Note: the PDK is modified. The flow below ran on IHP SG13G2 with a modified .lib file, in which the cells' delays, pin capacitances and power were randomly rescaled. The results are therefore not those of the original IHP SG13G2. The other PDK files (.lef, .gds, wire RC) are unchanged.

[src/rtl/bridge_gearbox_if.sv]
// rtl/bridge_gearbox_if.sv - beat handshake bundle for the lane-width gearbox
// Input side : vld_i, din[DIN_W][DATA_W], din_cnt, last_i -> rdy_o
// Output side: vld_o, dout[DOUT_W][DATA_W], dout_cnt, last_o <- rdy_i
// slave is the gearbox view, master is the producer/consumer view.
interface bridge_gearbox_if #(
  parameter int DIN_W  = 3,
  parameter int DOUT_W = 8,
  parameter int DATA_W = 8
);
  localparam int DCW = $clog2(DIN_W + 1);
  localparam int OCW = $clog2(DOUT_W + 1);

  logic                          vld_i;
  logic [DIN_W-1:0][DATA_W-1:0]  din;
  logic [DCW-1:0]                din_cnt;
  logic                          last_i;
  logic                          rdy_o;
  logic                          vld_o;
  logic [DOUT_W-1:0][DATA_W-1:0] dout;
  logic [OCW-1:0]                dout_cnt;
  logic                          last_o;
  logic                          rdy_i;

  modport slave (
    input  vld_i, din, din_cnt, last_i, rdy_i,
    output rdy_o, vld_o, dout, dout_cnt, last_o
  );

  modport master (
    output vld_i, din, din_cnt, last_i, rdy_i,
    input  rdy_o, vld_o, dout, dout_cnt, last_o
  );
endinterface

[src/rtl/bridge_gearbox.sv]
// rtl/bridge_gearbox.sv - DIN_W-lane to DOUT_W-lane gearbox with per-beat lane counts
// Packs input lanes oldest-first into a REG_W-lane buffer and presents the
// lowest DOUT_W lanes as the output beat; last flushes a trailing partial beat.
// Ports: clk, a_rst_n (async, active-low), bus (bridge_gearbox_if.slave).
module bridge_gearbox #(
  parameter int DIN_W  = 3,
  parameter int DOUT_W = 8,
  parameter int DATA_W = 8,
  parameter int REG_W  = DIN_W + 2 * DOUT_W,
  parameter int CNT_W  = $clog2(REG_W + 1)
) (
  input  logic            clk,
  input  logic            a_rst_n,
  bridge_gearbox_if.slave bus
);
  localparam int DCW = $clog2(DIN_W + 1);
  localparam int OCW = $clog2(DOUT_W + 1);
  localparam int BW  = REG_W * DATA_W;

  logic [BW-1:0]    buf_q, buf_d;
  logic [CNT_W-1:0] cnt_q, cnt_d;
  logic             last_q;

  logic [DCW-1:0]   din_n;
  logic [BW-1:0]    din_wide;
  logic [OCW-1:0]   out_n;
  logic             out_last;
  logic             push, pop;
  logic [CNT_W-1:0] push_n, pop_n;

  assign din_n = (bus.din_cnt > DCW'(DIN_W)) ? DCW'(DIN_W) : bus.din_cnt;

  // Outputs depend on registered state only, so rdy_o has no path from rdy_i/vld_i.
  assign out_n    = (int'(cnt_q) >= DOUT_W) ? OCW'(DOUT_W) : OCW'(cnt_q);
  assign out_last = last_q && (int'(cnt_q) <= DOUT_W);

  assign bus.rdy_o    = !last_q && (int'(cnt_q) + DIN_W <= REG_W);
  assign bus.vld_o    = (int'(cnt_q) >= DOUT_W) || last_q;
  assign bus.dout     = buf_q[DOUT_W*DATA_W-1:0];
  assign bus.dout_cnt = out_n;
  assign bus.last_o   = out_last;

  assign push   = bus.vld_i && bus.rdy_o;
  assign pop    = bus.vld_o && bus.rdy_i;
  assign push_n = push ? CNT_W'(din_n) : '0;
  assign pop_n  = pop ? CNT_W'(out_n) : '0;

  // Unused lanes are zeroed so the buffer keeps zeros above cnt_q.
  always_comb begin
    din_wide = '0;
    for (int i = 0; i < DIN_W; i++) begin
      if (push && (i < int'(din_n))) din_wide[i*DATA_W +: DATA_W] = bus.din[i];
    end
  end

  // Popped lanes fall off the bottom; new lanes land right above what remains.
  always_comb begin
    cnt_d = cnt_q - pop_n + push_n;
    buf_d = (buf_q >> (int'(pop_n) * DATA_W)) |
            (din_wide << (int'(cnt_q - pop_n) * DATA_W));
  end

  always_ff @(posedge clk or negedge a_rst_n) begin
    if (!a_rst_n) begin
      buf_q  <= '0;
      cnt_q  <= '0;
      last_q <= 1'b0;
    end else begin
      buf_q <= buf_d;
      cnt_q <= cnt_d;
      // Set and clear never coincide: rdy_o is low while last_q is held.
      if (push && bus.last_i)    last_q <= 1'b1;
      else if (pop && out_last)  last_q <= 1'b0;
    end
  end
endmodule

[src/flat_wrapper.sv]
// flat-port wrapper written by rule: the top's interface ports become plain ports
module bridge_gearbox_flat 
#(
  parameter int DIN_W  = 3,
  parameter int DOUT_W = 8,
  parameter int DATA_W = 8,
  parameter int REG_W  = DIN_W + 2 * DOUT_W,
  parameter int CNT_W  = $clog2(REG_W + 1)
)
  (clk, a_rst_n, bus_vld_i, bus_din, bus_din_cnt, bus_last_i, bus_rdy_i, bus_rdy_o, bus_vld_o, bus_dout, bus_dout_cnt, bus_last_o);
  bridge_gearbox_if #(.DIN_W(DIN_W), .DOUT_W(DOUT_W), .DATA_W(DATA_W)) bus_i ();
  input  logic clk;
  input  logic a_rst_n;
  input wire logic [$bits(bus_i.vld_i)-1:0] bus_vld_i;
  input wire logic [$bits(bus_i.din)-1:0] bus_din;
  input wire logic [$bits(bus_i.din_cnt)-1:0] bus_din_cnt;
  input wire logic [$bits(bus_i.last_i)-1:0] bus_last_i;
  input wire logic [$bits(bus_i.rdy_i)-1:0] bus_rdy_i;
  output wire logic [$bits(bus_i.rdy_o)-1:0] bus_rdy_o;
  output wire logic [$bits(bus_i.vld_o)-1:0] bus_vld_o;
  output wire logic [$bits(bus_i.dout)-1:0] bus_dout;
  output wire logic [$bits(bus_i.dout_cnt)-1:0] bus_dout_cnt;
  output wire logic [$bits(bus_i.last_o)-1:0] bus_last_o;
  assign bus_i.vld_i = bus_vld_i;
  assign bus_i.din = bus_din;
  assign bus_i.din_cnt = bus_din_cnt;
  assign bus_i.last_i = bus_last_i;
  assign bus_i.rdy_i = bus_rdy_i;
  assign bus_rdy_o = bus_i.rdy_o;
  assign bus_vld_o = bus_i.vld_o;
  assign bus_dout = bus_i.dout;
  assign bus_dout_cnt = bus_i.dout_cnt;
  assign bus_last_o = bus_i.last_o;
  bridge_gearbox #(.DIN_W(DIN_W), .DOUT_W(DOUT_W), .DATA_W(DATA_W), .REG_W(REG_W), .CNT_W(CNT_W)) u_core (.clk(clk), .a_rst_n(a_rst_n), .bus(bus_i));
endmodule
[config.mk]
export PLATFORM = ihp-sg13g2
export DESIGN_NAME = bridge_gearbox_flat
export DESIGN_NICKNAME = d
export VERILOG_FILES = /design/src/rtl/bridge_gearbox_if.sv /design/src/rtl/bridge_gearbox.sv /design/src/flat_wrapper.sv
export SDC_FILE = /design/constraint.sdc
export NUM_CORES = 1
export LEC_CHECK = 0
export ABC_AREA = 1
export BUFFER_PORTS_ARGS = -buffer_cell sg13g2_buf_2
export CORE_ASPECT_RATIO = 0.8
export CORE_MARGIN = 17
export CORE_UTILIZATION = 61
export DETAILED_ROUTE_END_ITERATION = 8
export GPL_ROUTABILITY_DRIVEN = 0
export LIB_FILES = /design/modified/sg13g2_stdcell_typ_1p20V_25C.lib
export PLACE_DENSITY = 0.79
export SLEW_MARGIN = 0
export SYNTH_ARGS = -nofsm -noshare
export SYNTH_HDL_FRONTEND = slang
export SYNTH_SLANG_ARGS = --single-unit
[constraint.sdc]
create_clock -name clk -period 2.9 [get_ports clk]
set_input_delay 0.29 -clock clk [delete_from_list [all_inputs] [get_ports clk]]
set_output_delay 0.29 -clock clk [all_outputs]
set_load 0.005 [all_outputs]
[ihp-sg13g2_excerpts/config.mk]
# From ihp-sg13g2/config.mk (excerpt)
# A value set with ?= is a default, which the design's own settings replace.
export DONT_USE_CELLS += \
sg13g2_lgcp_1 \
sg13g2_sighold \
sg13g2_slgcp_1 \
sg13g2_dfrbp_2
export CORE_MARGIN ?= 17.5
export PLACE_DENSITY ?= 0.65
export MIN_ROUTING_LAYER    ?= Metal2
export MAX_ROUTING_LAYER    ?= Metal5
[ihp-sg13g2_excerpts/tech.lef]
# From ihp-sg13g2/lef/sg13g2_tech.lef (excerpt)
LAYER Metal2
  TYPE ROUTING ;
  DIRECTION VERTICAL ;
  PITCH 0.48 ;
  WIDTH 0.20 ;
END Metal2
LAYER Metal3
  TYPE ROUTING ;
  DIRECTION HORIZONTAL ;
  PITCH 0.42 ;
  WIDTH 0.20 ;
END Metal3
LAYER Metal4
  TYPE ROUTING ;
  DIRECTION VERTICAL ;
  PITCH 0.48 ;
  WIDTH 0.20 ;
END Metal4
LAYER Metal5
  TYPE ROUTING ;
  DIRECTION HORIZONTAL ;
  PITCH 0.42 ;
  WIDTH 0.20 ;
END Metal5
# From ihp-sg13g2/lef/sg13g2_stdcell.lef (excerpt)
SITE CoreSite
  CLASS CORE ;
  SIZE 0.48 BY 3.78 ;
END CoreSite
[ihp-sg13g2_excerpts/setRC.tcl]
# From ihp-sg13g2/setRC.tcl (excerpt)
# kohm/um and pF/um, for estimates until the routed wires are extracted.
set_layer_rc -layer Metal2 -resistance 2.53519E-03 -capacitance 1.69121E-04
set_layer_rc -layer Metal3 -resistance 1.54329E-03 -capacitance 1.82832E-04
set_layer_rc -layer Metal4 -resistance 6.31424E-04 -capacitance 1.66454E-04
set_layer_rc -layer Metal5 -resistance 6.84051E-04 -capacitance 8.57431E-05
set_wire_rc -signal -resistance 2.07259E-03 -capacitance 1.73072E-04
set_wire_rc -clock -resistance 2.48603E-03 -capacitance 1.44812E-04
[ihp-sg13g2_excerpts/modified/cells.lib]
/* modified .lib (not the original values) */
/* Excerpt of the modified library that the flow read. Cells: for some kinds of gate, the type with
   the most total area after synthesis of run 1. It also covers part of the worst setup path after
   layout of run 1. Delay tables are given for some arcs of that path, cut to the rows and columns
   near its slews and loads. Where several tables fit an arc's edges, the slowest sets its delay;
   tables that set no delay on this path are left out. Further tables are examples, with their first
   few index points only. Everything else is left out. */
/* /design/modified/sg13g2_stdcell_typ_1p20V_25C.lib (modified) */
library (sg13g2_stdcell_typ_1p20V_25C) {
  delay_model : table_lookup;
  capacitive_load_unit (1,pf);
  leakage_power_unit : "1pW";
  time_unit : "1ns";
  voltage_unit : "1V";
  input_threshold_pct_fall : 50;
  input_threshold_pct_rise : 50;
  nom_voltage : 1.2;
  output_threshold_pct_fall : 50;
  output_threshold_pct_rise : 50;
  slew_lower_threshold_pct_fall : 20;
  slew_lower_threshold_pct_rise : 20;
  slew_upper_threshold_pct_fall : 80;
  slew_upper_threshold_pct_rise : 80;
  power_lut_template (POWER_7x7ds1) {
    variable_1 : input_transition_time;
    variable_2 : total_output_net_capacitance;
  }
  lu_table_template (TIMING_DELAY_7x7ds1) {
    variable_1 : input_net_transition;
    variable_2 : total_output_net_capacitance;
  }
  power_lut_template (passive_POWER_7x1ds1) {
    variable_1 : input_transition_time;
  }
  cell (sg13g2_a21oi_1) {
    area : 9.072;
    cell_leakage_power : 91.5816;
    pin (Y) {
      direction : "output";
      function : "!((A1*A2)+B1)";
      max_capacitance : 0.3;
      timing () {
        related_pin : "A2";
        timing_sense : negative_unate;
        timing_type : combinational;
        cell_fall (TIMING_DELAY_7x7ds1) {
          index_1 ("0.0186, 0.0966, 0.174");
          index_2 ("0.001, 0.0234");
          values ( \
            "0.0288594, 0.0912404", \
            "0.0478666, 0.115885", \
            "0.0603609, 0.137229" \
          );
        }
      }
      internal_power () {
        related_pin : "B1";
        rise_power (POWER_7x7ds1) {
          index_1 ("0.0186, 0.0966, 0.174");
          index_2 ("0.001, 0.0234, 0.039");
          values ( \
            "0.00180792, 0.00216864, 0.00213536", \
            "0.00176, 0.00196801, 0.00200673", \
            "0.00188415, 0.00190629, 0.00195426" \
          );
        }
      }
    }
    pin (A1) {
      direction : "input";
      capacitance : 0.00340573;
    }
    pin (A2) {
      direction : "input";
      capacitance : 0.00344592;
    }
    pin (B1) {
      direction : "input";
      capacitance : 0.00325247;
    }
  }
  cell (sg13g2_and3_1) {
    area : 12.7008;
    cell_leakage_power : 92.3971;
    pin (X) {
      direction : "output";
      function : "(A*B*C)";
      max_capacitance : 0.3;
      timing () {
        related_pin : "A";
        timing_sense : positive_unate;
        timing_type : combinational;
        cell_rise (TIMING_DELAY_7x7ds1) {
          index_1 ("0.0186, 0.0966");
          index_2 ("0.001, 0.0234, 0.039");
          values ( \
            "0.0674253, 0.124131, 0.157103", \
            "0.091275, 0.148363, 0.181552" \
          );
        }
      }
    }
    pin (A) {
      direction : "input";
      capacitance : 0.00240893;
    }
    pin (B) {
      direction : "input";
      capacitance : 0.00238869;
    }
    pin (C) {
      direction : "input";
      capacitance : 0.00239636;
    }
  }
  cell (sg13g2_buf_1) {
    area : 7.2576;
    pin (X) {
      direction : "output";
      function : "A";
      max_capacitance : 0.3;
      timing () {
        related_pin : "A";
        timing_sense : positive_unate;
        timing_type : combinational;
        cell_rise (TIMING_DELAY_7x7ds1) {
          index_1 ("0.0186, 0.0966, 0.174");
          index_2 ("0.0234, 0.039, 0.0648, 0.108");
          values ( \
            "0.0945583, 0.130291, 0.189272, 0.287795", \
            "0.122367, 0.158157, 0.217046, 0.31572", \
            "0.140039, 0.175761, 0.234749, 0.333291" \
          );
        }
      }
    }
    pin (A) {
      direction : "input";
      capacitance : 0.00301031;
    }
  }
  cell (sg13g2_buf_8) {
    area : 23.5872;
    cell_leakage_power : 568.006;
    pin (X) {
      direction : "output";
      function : "A";
      max_capacitance : 2.4;
    }
    pin (A) {
      direction : "input";
      capacitance : 0.0113925;
    }
  }
  cell (sg13g2_dfrbpq_1) {
    area : 48.9888;
    cell_leakage_power : 301.204;
    pin (Q) {
      direction : "output";
      function : "IQ";
      max_capacitance : 0.3;
      timing () {
        related_pin : "CLK";
        timing_sense : non_unate;
        timing_type : rising_edge;
        cell_fall (TIMING_DELAY_7x7ds1) {
          index_1 ("0.0186, 0.0966");
          index_2 ("0.0234, 0.039, 0.0648");
          values ( \
            "0.138018, 0.160862, 0.198567", \
            "0.162923, 0.185858, 0.223543" \
          );
        }
      }
    }
    pin (CLK) {
      direction : "input";
      capacitance : 0.00362828;
      internal_power () {
        rise_power (passive_POWER_7x1ds1) {
          index_1 ("0.0186, 0.0966");
          values ( \
            "0.0135876, 0.0131124" \
          );
        }
      }
    }
    pin (D) {
      direction : "input";
      capacitance : 0.0018597;
    }
    pin (RESET_B) {
      direction : "input";
      capacitance : 0.00666352;
    }
    ff (IQ,IQN) {
      clear : "RESET_B'";
      clocked_on : "CLK";
      next_state : "D";
    }
  }
  cell (sg13g2_inv_1) {
    area : 5.4432;
    cell_leakage_power : 51.0326;
    pin (Y) {
      direction : "output";
      function : "!(A)";
      max_capacitance : 0.3;
    }
    pin (A) {
      direction : "input";
      capacitance : 0.00338359;
    }
  }
  cell (sg13g2_inv_2) {
    area : 7.2576;
    pin (Y) {
      direction : "output";
      function : "!(A)";
      max_capacitance : 0.6;
      timing () {
        related_pin : "A";
        timing_sense : negative_unate;
        timing_type : combinational;
        cell_rise (TIMING_DELAY_7x7ds1) {
          index_1 ("0.0966, 0.174");
          index_2 ("0.001, 0.0468");
          values ( \
            "0.0188516, 0.070961", \
            "0.0231428, 0.0896588" \
          );
        }
      }
    }
    pin (A) {
      direction : "input";
      capacitance : 0.00669636;
    }
  }
  cell (sg13g2_mux2_1) {
    area : 18.144;
    cell_leakage_power : 187.218;
    pin (X) {
      direction : "output";
      function : "(!S*A0)+(S*A1)";
      max_capacitance : 0.3;
      timing () {
        related_pin : "A0";
        timing_sense : positive_unate;
        timing_type : combinational;
        cell_rise (TIMING_DELAY_7x7ds1) {
          index_1 ("0.0186, 0.0966");
          index_2 ("0.001, 0.0234");
          values ( \
            "0.0699862, 0.132546", \
            "0.101446, 0.1643" \
          );
        }
      }
    }
    pin (A0) {
      direction : "input";
      capacitance : 0.00367033;
    }
    pin (A1) {
      direction : "input";
      capacitance : 0.00380769;
    }
    pin (S) {
      direction : "input";
      capacitance : 0.00666641;
    }
  }
  cell (sg13g2_nand2_1) {
    area : 7.2576;
    cell_leakage_power : 70.6837;
    pin (Y) {
      direction : "output";
      function : "!(A*B)";
      max_capacitance : 0.3;
    }
    pin (A) {
      direction : "input";
      capacitance : 0.00352083;
    }
    pin (B) {
      direction : "input";
      capacitance : 0.00363331;
    }
  }
  cell (sg13g2_nand2_2) {
    area : 10.8864;
    pin (Y) {
      direction : "output";
      function : "!(A*B)";
      max_capacitance : 0.6;
      timing () {
        related_pin : "B";
        timing_sense : negative_unate;
        timing_type : combinational;
        cell_fall (TIMING_DELAY_7x7ds1) {
          index_1 ("0.0186, 0.0966");
          index_2 ("0.0468, 0.078");
          values ( \
            "0.12253, 0.183703", \
            "0.156541, 0.218372" \
          );
        }
      }
    }
    pin (A) {
      direction : "input";
      capacitance : 0.00682178;
    }
    pin (B) {
      direction : "input";
      capacitance : 0.00697002;
    }
  }
  cell (sg13g2_nor2_1) {
    area : 7.2576;
    cell_leakage_power : 68.8265;
    pin (Y) {
      direction : "output";
      function : "!(A+B)";
      max_capacitance : 0.3;
      internal_power () {
        related_pin : "B";
        rise_power (POWER_7x7ds1) {
          index_1 ("0.0186, 0.0966");
          index_2 ("0.001, 0.0234");
          values ( \
            "0.00309172, 0.00367", \
            "0.00297626, 0.00331942" \
          );
        }
      }
    }
    pin (A) {
      direction : "input";
      capacitance : 0.00346638;
    }
    pin (B) {
      direction : "input";
      capacitance : 0.00332773;
    }
  }
  cell (sg13g2_nor2_2) {
    area : 10.8864;
    pin (Y) {
      direction : "output";
      function : "!(A+B)";
      max_capacitance : 0.3;
      timing () {
        related_pin : "A";
        timing_sense : negative_unate;
        timing_type : combinational;
        cell_rise (TIMING_DELAY_7x7ds1) {
          index_1 ("0.0186, 0.0966");
          index_2 ("0.0234, 0.039");
          values ( \
            "0.0743421, 0.106092", \
            "0.0958286, 0.128136" \
          );
        }
      }
    }
    pin (A) {
      direction : "input";
      capacitance : 0.00661578;
    }
    pin (B) {
      direction : "input";
      capacitance : 0.00638892;
    }
  }
  cell (sg13g2_o21ai_1) {
    area : 9.072;
    cell_leakage_power : 77.2504;
    pin (Y) {
      direction : "output";
      function : "!((A1+A2)*B1)";
      max_capacitance : 0.3;
      timing () {
        related_pin : "B1";
        timing_sense : negative_unate;
        timing_type : combinational;
        when : "(!A1 * A2)";
        cell_rise (TIMING_DELAY_7x7ds1) {
          index_1 ("0.0186, 0.0966, 0.174");
          index_2 ("0.001, 0.0234, 0.039");
          values ( \
            "0.0165131, 0.0654337, 0.0983751", \
            "0.031495, 0.0927713, 0.126429", \
            "0.0393827, 0.115573, 0.151988" \
          );
        }
      }
    }
    pin (A1) {
      direction : "input";
      capacitance : 0.00350641;
    }
    pin (A2) {
      direction : "input";
      capacitance : 0.00347422;
    }
    pin (B1) {
      direction : "input";
      capacitance : 0.00333802;
    }
  }
  cell (sg13g2_xnor2_1) {
    area : 14.5152;
    cell_leakage_power : 107.122;
    pin (Y) {
      direction : "output";
      function : "!(A^B)";
      max_capacitance : 0.3;
      timing () {
        related_pin : "A";
        timing_sense : non_unate;
        timing_type : combinational;
        cell_rise (TIMING_DELAY_7x7ds1) {
          index_1 ("0.0186, 0.0966");
          index_2 ("0.001, 0.0234");
          values ( \
            "0.0429729, 0.147268", \
            "0.0647309, 0.172681" \
          );
        }
      }
    }
    pin (A) {
      direction : "input";
      capacitance : 0.00612775;
    }
    pin (B) {
      direction : "input";
      capacitance : 0.00554626;
    }
  }
}
(results with the modified .lib)
---- Use of the excerpt's cells after synthesis of run 1 ----
cells by type
  cell              number  area (sq um)
  dfrbpq_1          158     7,740.2
  nor2_1            441     3,200.6
  a21oi_1           341     3,093.6
  o21ai_1           238     2,159.1
  buf_8             52      1,226.5
  inv_1             181     985.2
  buf_1             102     740.3
  nand2_1           96      696.7
  nor2_2            52      566.1
  inv_2             11      79.8
  nand2_2           7       76.2
  mux2_1            3       54.4
  xnor2_1           3       43.5
  and3_1            1       12.7
  other types (20)  425     5,292.3
  total             2,111   25,967.4

---- Slew, load and delay along the final worst setup path of run 1 ----
With extracted wires. A load is pins plus wire; the timer also models wire resistance, so a delay can differ from the table's value at that load.
launch
  path type ............................... register to register
  launch clock arrival .................... 0.3545 ns
arcs
  cell      arc       edge in and out  input wire delay (ns)  slew at the input (ns)  fanout  load capacitance (pF)  arc delay (ns)
  dfrbpq_1  CLK -> Q  rise -> fall     0.0000                 0.0255                  5       0.0305                 0.1501
  nor2_2    A -> Y    fall -> rise     0.0008                 0.0654                  4       0.0287                 0.0981
  inv_4     A -> Y    rise -> fall     0.0002                 0.0938                  4       0.0243                 0.0294
  nor2_2    B -> Y    fall -> rise     0.0002                 0.0203                  3       0.0204                 0.0634
  nand2_2   B -> Y    rise -> fall     0.0003                 0.0700                  8       0.0595                 0.1680
  inv_2     A -> Y    fall -> rise     0.0028                 0.1708                  5       0.0321                 0.0671
  buf_1     A -> X    rise -> rise     0.0005                 0.0579                  8       0.0413                 0.1493
  buf_1     A -> X    rise -> rise     0.0005                 0.1420                  8       0.0393                 0.1689
  buf_1     A -> X    rise -> rise     0.0001                 0.1357                  8       0.0446                 0.1794
  buf_1     A -> X    rise -> rise     0.0008                 0.1531                  8       0.0374                 0.1670
  buf_1     A -> X    rise -> rise     0.0005                 0.1295                  7       0.0334                 0.1526
  nor2_1    A -> Y    rise -> fall     0.0002                 0.1166                  1       0.0039                 0.0456
  o21ai_1   B1 -> Y   fall -> rise     0.0000                 0.0286                  1       0.0058                 0.0291
  a21oi_1   A2 -> Y   rise -> fall     0.0001                 0.0613                  1       0.0061                 0.0541
  a21oi_1   B1 -> Y   fall -> rise     0.0001                 0.0396                  1       0.0066                 0.0565
  o21ai_1   B1 -> Y   rise -> fall     0.0001                 0.0546                  1       0.0105                 0.0528
at the end point
  arrival time ............................ 1.9932 ns
  data required time ...................... 3.1507 ns
  slack ................................... 1.1575 ns

(results with the modified .lib)
==> impl_metrics.toml, run 1 <==
[grt]
grt_pass1_vias = 14863
grt_max_degree = 17
grt.metal2_usage_pct = 29.0
antenna_found_initial = 0
grt_util_all_layers_pct = 14.7
overflow = 0
grt.metal4_usage_pct = 0.604
grt_pass1_wl_mm = 99.7
grt.busiest_layer = "Metal2"
use_metal3_pct = 28.8

[synthesis]
synth_flop_cell = "dfrbpq_1"
postSynthCellCount = 2111
syn-cell-area_mm2 = 0.0260
syn_nets = 2142
yosysUniqueCellTypes = 34
syn_avg_cell_area_um2 = 12.3
yosysWarnings = 1
ys_seq_elements = 158
yosysSeqAreaShare_pct = 29.8

[place]
hpwlAfterDp_mm = 52.8
io_buffers = 101
dp_cells = 2243

[pwr]
p_int_mw = 9.76
pwr-share-clk_pct = 17.1
switchingPower_mw = 6.88
powerDensity_mw_per_mm2 = 615
switching_share_pct = 41.3
comb_power_share_pct = 48.3
power_leakage_nw = 753
sequentialPowerShare_pct = 34.6
ir_worst_vdd_mv = 9.69

[setup_path]
required_ps = 3150
startpoint = "u_core.cnt_q[4]"
reg2reg_from = "u_core.cnt_q[4]"
r2r_setup_slack_ps = 1160
crit_type = "register to register"
endpoint = "u_core.buf_q[29]"
cp_max_fo = 8
r2r_end = "u_core.buf_q[29]"
start_kind = "register"
arrival_ps = 1990
critPathCaptureType = "register"
rr_worst_depth = 15

[clock_tree]
hold_buffers = 0
clk_latency_ps = 350
cts.repair.resized = 0
clkTransAtPathRegs_ps = 30
postCtsSetupBuffers = 0
cts_root_buf = "buf_8"
cts_tree = "built"
cts_sinks = 158
htreeDepth = 5
cts_buffers = 49
clk_path_buf_depth = 3

[floorplan]
initial_utilization_pct = 62.1
row_count = 48
ioPinCount = 102
tap_cells = 0
die_area_mm2 = 0.0578
die_y_um = 219
core_mm2 = 0.0418
fp.dieW_um = 265

[timing]
drv_fanout = 1
hold_ws_ps = 111
hold_violations = 0
fin_crit_sh_pct = 60.1
maxSlewViolCount = 0
rsz0062_at_grt = "false"
fmax_mhz = 574
fin_crit_ps = 1740
skew_ps = 31.2
setup_tns_ps = 0
tightest_slew_ps = 467
relSlewSlack_pct = 81.4
final-setup-viol-count = 0

[detailed_routing]
drtPass1Iterations = 5
initialDrtViolationCount = 1225
wl_per_cell_um = 28.8
routed_via_density = 6.71
vias = 15391
ant_nets = 0
wl_mm = 66.1
drc_errors = 0

[finish]
fillerInstances = 2298
final_cell_count_no_fill = 2295
diodes = 0
syn_to_final_growth_pct = 4.16
layout-drive-gt1-share_pct = 15.1
nNetsFinal = 2326

[flow_run]
cap_viol_max_count = 0

[hold_path]
min_path_type = "primary input to asynchronous set/reset pin"

[status]
violations = "max-fanout violations"
status = "finished with violations"
worst max-delay path: stages (launching register included):
cell	delay, ps
dfrbpq_1	150
nor2_2	100
inv_4	30
nor2_2	60
nand2_2	170
inv_2	70
buf_1	150
buf_1	170
buf_1	180
buf_1	170
buf_1	150
nor2_1	50
o21ai_1	30
a21oi_1	50
a21oi_1	60
o21ai_1	50
flip-flops by register name, summed over array words and instances, names as in the netlist:
signal         count
u_core.buf_q     152
u_core.last_q      1
u_core.cnt_q       5
per-layer routing:
layer / routed length (um) / share of wire (%) / up-vias
Metal5: 676 / 1.0 / -
Metal4: 4410 / 6.7 / 58
Metal3: 35200 / 53 / 792
Metal2: 25800 / 39 / 7175
Metal1: - / - / 7366
cell usage in the layout (no fill, tap or decap), drive strengths merged:
cell type	count
nor2	493
buf	422
a21oi	417
o21ai	238
inv	195
dfrbpq	158
nor3	145
nand2	103
nor2b	47
nand3	18
nor4	17
nand2b	14
a22oi	9
a21o	7
xnor2	3
mux2	3
a221oi	2
and3	1
and2	1
xor2	1
dlygate4sd3	1
per-stage QoR:
step	utilization [%]	power [mW]	instance area, um^2	setup slack [ps]
6_report	64.7	16.6	27000	1160
5_1_grt	64.7	17.4	27000	966
4_1_cts	64.7	16.4	27000	1230
3_5_place_dp	61.0	13.5	25500	1110
3_3_place_gp	61.0	13.3	25500	1170
2_1_floorplan	-	12.0	26000	1810
worst min path at each step:
stage,cells past startpoint,startpoint,endpoint,slack [ps]
2_1_floorplan,2,u_core.last_q,u_core.last_q,210
3_3_place_gp,2,u_core.last_q,u_core.last_q,210
3_5_place_dp,2,u_core.last_q,u_core.last_q,220
4_1_cts,3,bus_last_i,u_core.last_q,60
5_1_grt,5,bus_vld_i,u_core.last_q,60
6_report,1,a_rst_n,u_core.buf_q[63],110
layout make-up:
type / instances / area (um^2) / area share [%]
Multi-Input combinational cell: 1519 / 13800 / 50.9
Sequential cell: 158 / 7740 / 28.6
Timing Repair Buffer: 372 / 2900 / 10.7
Clock buffer: 51 / 1520 / 5.63
Inverter: 195 / 1120 / 4.15
Yosys cell counts, types with 18 or more instances:
cell type / n / share of area, %
a21oi_1: 341 / 12
a21oi_2: 76 / 4.2
buf_1: 102 / 2.9
buf_2: 42 / 1.5
buf_4: 31 / 1.7
buf_8: 52 / 4.7
dfrbpq_1: 158 / 30
inv_1: 181 / 3.8
nand2_1: 96 / 2.7
nand3_1: 18 / 0.63
nor2_1: 441 / 12
nor2_2: 52 / 2.2
nor2b_1: 44 / 1.5
nor3_1: 114 / 4.0
nor3_2: 31 / 1.9
o21ai_1: 238 / 8.3
cell families after synthesis:
logic type / count (synthesis) / share of synthesized area (%)
simple gates: 839 / 27.3
compound gates: 673 / 25.3
buf+inv: 434 / 17.2
flops: 158 / 29.8
xor+xnor: 4 / 0.224
mux: 3 / 0.210
power by group through the flow:
stage / registers [mW] / logic, mW / clock network (mW)
2_1_floorplan: 5.60 / 6.39 / 0
3_3_place_gp: 5.77 / 7.54 / 0
3_5_place_dp: 5.78 / 7.70 / 0
4_1_cts: 5.76 / 7.78 / 2.83
5_1_grt: 5.82 / 8.67 / 2.94
6_report: 5.76 / 8.04 / 2.84
Power figures use the tool's default switching activity.
==> inputs of run 2 (changes only) <==
Clock period 2.9 ns to 1.8 ns, I/O delays scaled along.
(results with the modified .lib)
==> run 2 against run 1 <==
  * The run still ends with max-fanout violations unresolved
  * Final cell count up 0.70%
  * Sequential share of layout area shrank 0.20 points
  * Via count is essentially flat
  * Sequential power up 61%
  * Critical path depth down 5
  * Clock skew down 20 ps
  * Register-to-register slack lost 870 ps
  * Largest cell class unchanged
  * Highest routed layer unchanged
==> impl_metrics.toml, run 2 (synthesis results as in run 1) <==
[clock_tree]
cts.repair.resized = 0
clkTransAtPathRegs_ps = 20
cts_root_buf = "buf_8"
hold_buffers = 1
htreeDepth = 5
cts_tree = "built"
postCtsSetupBuffers = 0
clk_path_buf_depth = 3
cts_buffers = 49
clk_latency_ps = 340
cts_sinks = 158

[detailed_routing]
routed_via_density = 6.66
wl_mm = 65.9
initialDrtViolationCount = 1044
vias = 15395
drc_errors = 0
drtPass1Iterations = 7
ant_nets = 0
wl_per_cell_um = 28.5

[timing]
relSlewSlack_pct = 83.2
rsz0062_at_grt = "false"
hold_ws_ps = 41.2
fmax_mhz = 662
hold_violations = 0
fin_crit_ps = 1510
setup_ws_ps = 290
drv_fanout = 1
maxSlewViolCount = 0
final-setup-viol-count = 0
tightest_slew_ps = 421
fin_crit_sh_pct = 83.9
setup_tns_ps = 0
skew_ps = 11.0

[place]
hpwlAfterDp_mm = 53.5
dp_cells = 2259
io_buffers = 101
pre_cts_ws_ps = 336

[flow_run]
cap_viol_max_count = 0

[pwr]
ir_worst_vdd_mv = 18.3
powerDensity_mw_per_mm2 = 986
power_leakage_nw = 749

[finish]
utilization_pct = 65.1
largest_reg_flops = 152
final_cell_count_no_fill = 2311
diodes = 0
fillerInstances = 2278
area.sequential_mm2 = 0.00774
multi_input_area_mm2 = 0.0138
nNetsFinal = 2342
layout_common_cells = "nor2_1 (441), a21oi_1 (341), buf_1 (268)"
regMostFlops = "u_core.buf_q"
largestRegisters = "u_core.buf_q x152, u_core.cnt_q x5, u_core.last_q x1"
layout-drive-gt1-share_pct = 15.6
syn_to_final_growth_pct = 4.88
layout_commonest_cell = "nor2_1"

[floorplan]
ioPinCount = 102
row_count = 48
initial_utilization_pct = 62.1
die_y_um = 219
tap_cells = 0
fp.dieW_um = 265
die_area_mm2 = 0.0578
core_mm2 = 0.0418

[grt]
grt_pass1_vias = 14947
overflow = 0
grt_util_all_layers_pct = 14.6
antenna_found_initial = 0
grt_max_degree = 17
grt_pass1_wl_mm = 99.7

[hold_path]
min_path_type = "primary input to register"

[setup_path]
cp_max_fo = 8
required_ps = 2040
cp_top_family = "simple AND/OR/NAND/NOR gates"
arrival_ps = 1750
crit_type = "register to register"
crit_path_max_incr_delay_ps = 320
r2r_setup_slack_ps = 290
path_cells = "nor2_2, a21oi_2, nand2_2, inv_2, nor2_2, inv_2, nor2_1, inv_1, buf_2, o21ai_1"
crit_buf_inv = 4
critPathCaptureType = "register"
crit_slowest_cell = "nor2_1"
start_kind = "register"

[status]
status = "finished with violations"
violations = "max-fanout violations"
run 2: area by class of cell:
| class | instances | share of cell area (%) |
|---|---|---|
| multi-input combinational | 1519 | 50.5 |
| sequential | 158 | 28.4 |
| timing repair buffer | 388 | 11.3 |
| clock buffer | 51 | 5.59 |
| inverter | 195 | 4.12 |
run 2: path summary, 6_finish.rpt:
kind                                       from                end  depth (start not counted)
worst max register to register  u_core.cnt_q[4]   u_core.buf_q[71]                         10
worst max-delay path            u_core.cnt_q[4]   u_core.buf_q[71]                         10
worst min register to register    u_core.last_q      u_core.last_q                          2
max in group asynchronous               a_rst_n    u_core.buf_q[5]                          4
min in group asynchronous               a_rst_n  u_core.buf_q[148]                          1
worst min-delay path                  bus_vld_i      u_core.last_q                          5
run 2: tightest hold or removal path, cell delays in order:
cell	delay, ps
buf_2	50
inv_1	20
nor3_2	30
a22oi_1	60
inv_1	20
run 2: stage by stage:
step	area [um^2]	total power, mW
final	27200	26.9
after global routing	27200	28.2
after CTS	27200	26.5
after detailed placement	25700	21.9
after global placement	25700	21.6
after floorplan	26000	19.3
run 2: per-layer routing:
metal,vias up,global-route usage [%],routed length [um]
Metal1,7402,-,-
Metal2,7161,29.4,26800
Metal3,782,27.9,34200
Metal4,50,0.457,4020
Metal5,-,0.676,944
run 2: where the power goes:
group	total, mW	internal [mW]	switching, mW
clock	4.57	3.04	1.53
sequential	9.27	8.60	0.666
combinational	13.0	4.19	8.84
total	26.9	15.8	11.0
==> inputs of run 3 (changes only) <==
Clock period 1.8 ns to 1.51 ns, I/O delays scaled along.
(results with the modified .lib)
==> run 3 against run 2 <==
  * The flow still finishes with violations (max-fanout violations)
  * Clock skew increased by 6.1 ps
  * First-iteration DRC count up 6.7%
  * Count of clock-buffer cells in the layout unchanged
  * Setup slack lost 210 ps
  * Highest routed layer unchanged
==> impl_metrics.toml, run 3 (synthesis results as in run 1) <==
[status]
status = "finished with violations"
violations = "max-fanout violations"

[grt]
grt_pass1_vias = 14969
grt_util_all_layers_pct = 14.8
antenna_found_initial = 0
grt_pass1_wl_mm = 101
grt_max_degree = 17
overflow = 0

[floorplan]
core_mm2 = 0.0418
initial_utilization_pct = 62.1
die_y_um = 219
row_count = 48
ioPinCount = 102
fp.dieW_um = 265
die_area_mm2 = 0.0578
tap_cells = 0

[clock_tree]
clk_path_buf_depth = 3
cts_buffers = 49
cts_tree = "built"
clkTransAtPathRegs_ps = 20
cts_sinks = 158
htreeDepth = 5
clk_latency_ps = 340
cts_root_buf = "buf_8"

[finish]
largestRegisters = "u_core.buf_q x152, u_core.cnt_q x5, u_core.last_q x1"
syn_to_final_growth_pct = 6.23
nNetsFinal = 2367
final_cell_count_no_fill = 2336
diodes = 0
final_area_mm2 = 0.0276
fillerInstances = 2274
layout_common_cells = "nor2_1 (441), a21oi_1 (341), buf_1 (254)"
layout_commonest_cell = "nor2_1"
layout-drive-gt1-share_pct = 17.0
largest_reg_flops = 152
regMostFlops = "u_core.buf_q"

[detailed_routing]
wl_per_cell_um = 28.7
routed_via_density = 6.61
drc_errors = 0
vias = 15443
wl_mm = 67.0
drtPass1Iterations = 5
ant_nets = 0
initialDrtViolationCount = 1114

[setup_path]
crit_slowest_cell = "nor2_2"
start_kind = "register"
arrival_ps = 1670
crit_buf_inv = 4
critPathCaptureType = "register"
cp_top_family = "simple AND/OR/NAND/NOR gates"
path_cells = "nor2_2, a21oi_2, inv_2, nor2b_2, buf_1, nor2_2, buf_4, buf_1, a21oi_1, nor3_2, a21oi_1, o21ai_1"
cp_max_fo = 8
required_ps = 1750
crit_path_max_incr_delay_ps = 180
crit_type = "register to register"

[timing]
hold_ws_ps = 34.0
fin_crit_sh_pct = 94.9
maxSlewViolCount = 0
drv_fanout = 1
hold_violations = 0
fmax_mhz = 698
fin_crit_ps = 1430
relSlewSlack_pct = 87.2
skew_ps = 17.1
rsz0062_at_grt = "false"
final-setup-viol-count = 0
setup_ws_ps = 77.1
setup_tns_ps = 0
tightest_slew_ps = 320

[place]
io_buffers = 101
hpwlAfterDp_mm = 53.5
dpl-instance-area_mm2 = 0.0260
dp_cells = 2279
pre_cts_ws_ps = 88.7

[pwr]
powerDensity_mw_per_mm2 = 1170
power_leakage_nw = 734
ir_worst_vdd_mv = 24.4

[flow_run]
cap_viol_max_count = 0

[hold_path]
min_path_type = "primary input to asynchronous set/reset pin"
## run 3: cell count changes in the layout (fill, tap and decap cells not counted)
cell,change
buf_8,+5
buf_4,+2
buf_1,-14
dlygate4sd3_1,+2
buf_2,+30
## run 3: cell type report
class | instances | area (um^2) | area share [%]
clock buffer | 51 | 1520 | 5.52
inverter | 195 | 1120 | 4.06
multi-input combinational | 1519 | 13800 | 49.9
sequential | 158 | 7740 | 28.1
timing repair buffer | 413 | 3440 | 12.5
## run 3: worst paths after layout
path	from	end	slack [ps]	cells after the start
max	u_core.cnt_q[4]	u_core.buf_q[32]	80	12
min	a_rst_n	u_core.buf_q[2]	30	1
max reg2reg	u_core.cnt_q[4]	u_core.buf_q[32]	80	12
min reg2reg	u_core.cnt_q[4]	u_core.cnt_q[4]	250	2
max in group asynchronous	a_rst_n	u_core.buf_q[130]	1010	4
min in group clk	bus_din[1]	u_core.buf_q[1]	40	5
## run 3: worst reg2reg max path: stages (launching register included)
cell and delay [ps]:
dfrbpq_1 150, nor2_2 100, a21oi_2 100, inv_2 30, nor2b_2 50, buf_1 90, nor2_2 180, buf_4 160
buf_1 90, a21oi_1 50, nor3_2 130, a21oi_1 120, o21ai_1 90
## run 3: timing repair
item	in CTS	in global routing
setup buffers	0	3
endpoints found under the setup margin	0	9
hold buffers	3	0
endpoints found under the hold margin	2	0
resized for setup	0	1
## run 3: layer usage
metal,global-route usage (%),wire length (um),part of all wire (%)
Metal5,0.126,486,0.73
Metal4,0.641,4150,6.2
Metal3,28.7,35200,52
Metal2,29.9,27200,41
## run 3: report_power, final
part           internal, mW  switching (mW)
combinational          5.17            10.6
clock                  3.62            1.84
sequential             10.3           0.806
total                  19.0            13.2
## run 3: stage by stage
stage	utilization, %	total power [mW]
4_1_cts	65.9	31.7
3_3_place_gp	62.1	25.8
3_5_place_dp	62.1	26.2
6_report	66.0	32.3
2_1_floorplan	-	23.0
5_1_grt	66.0	33.8
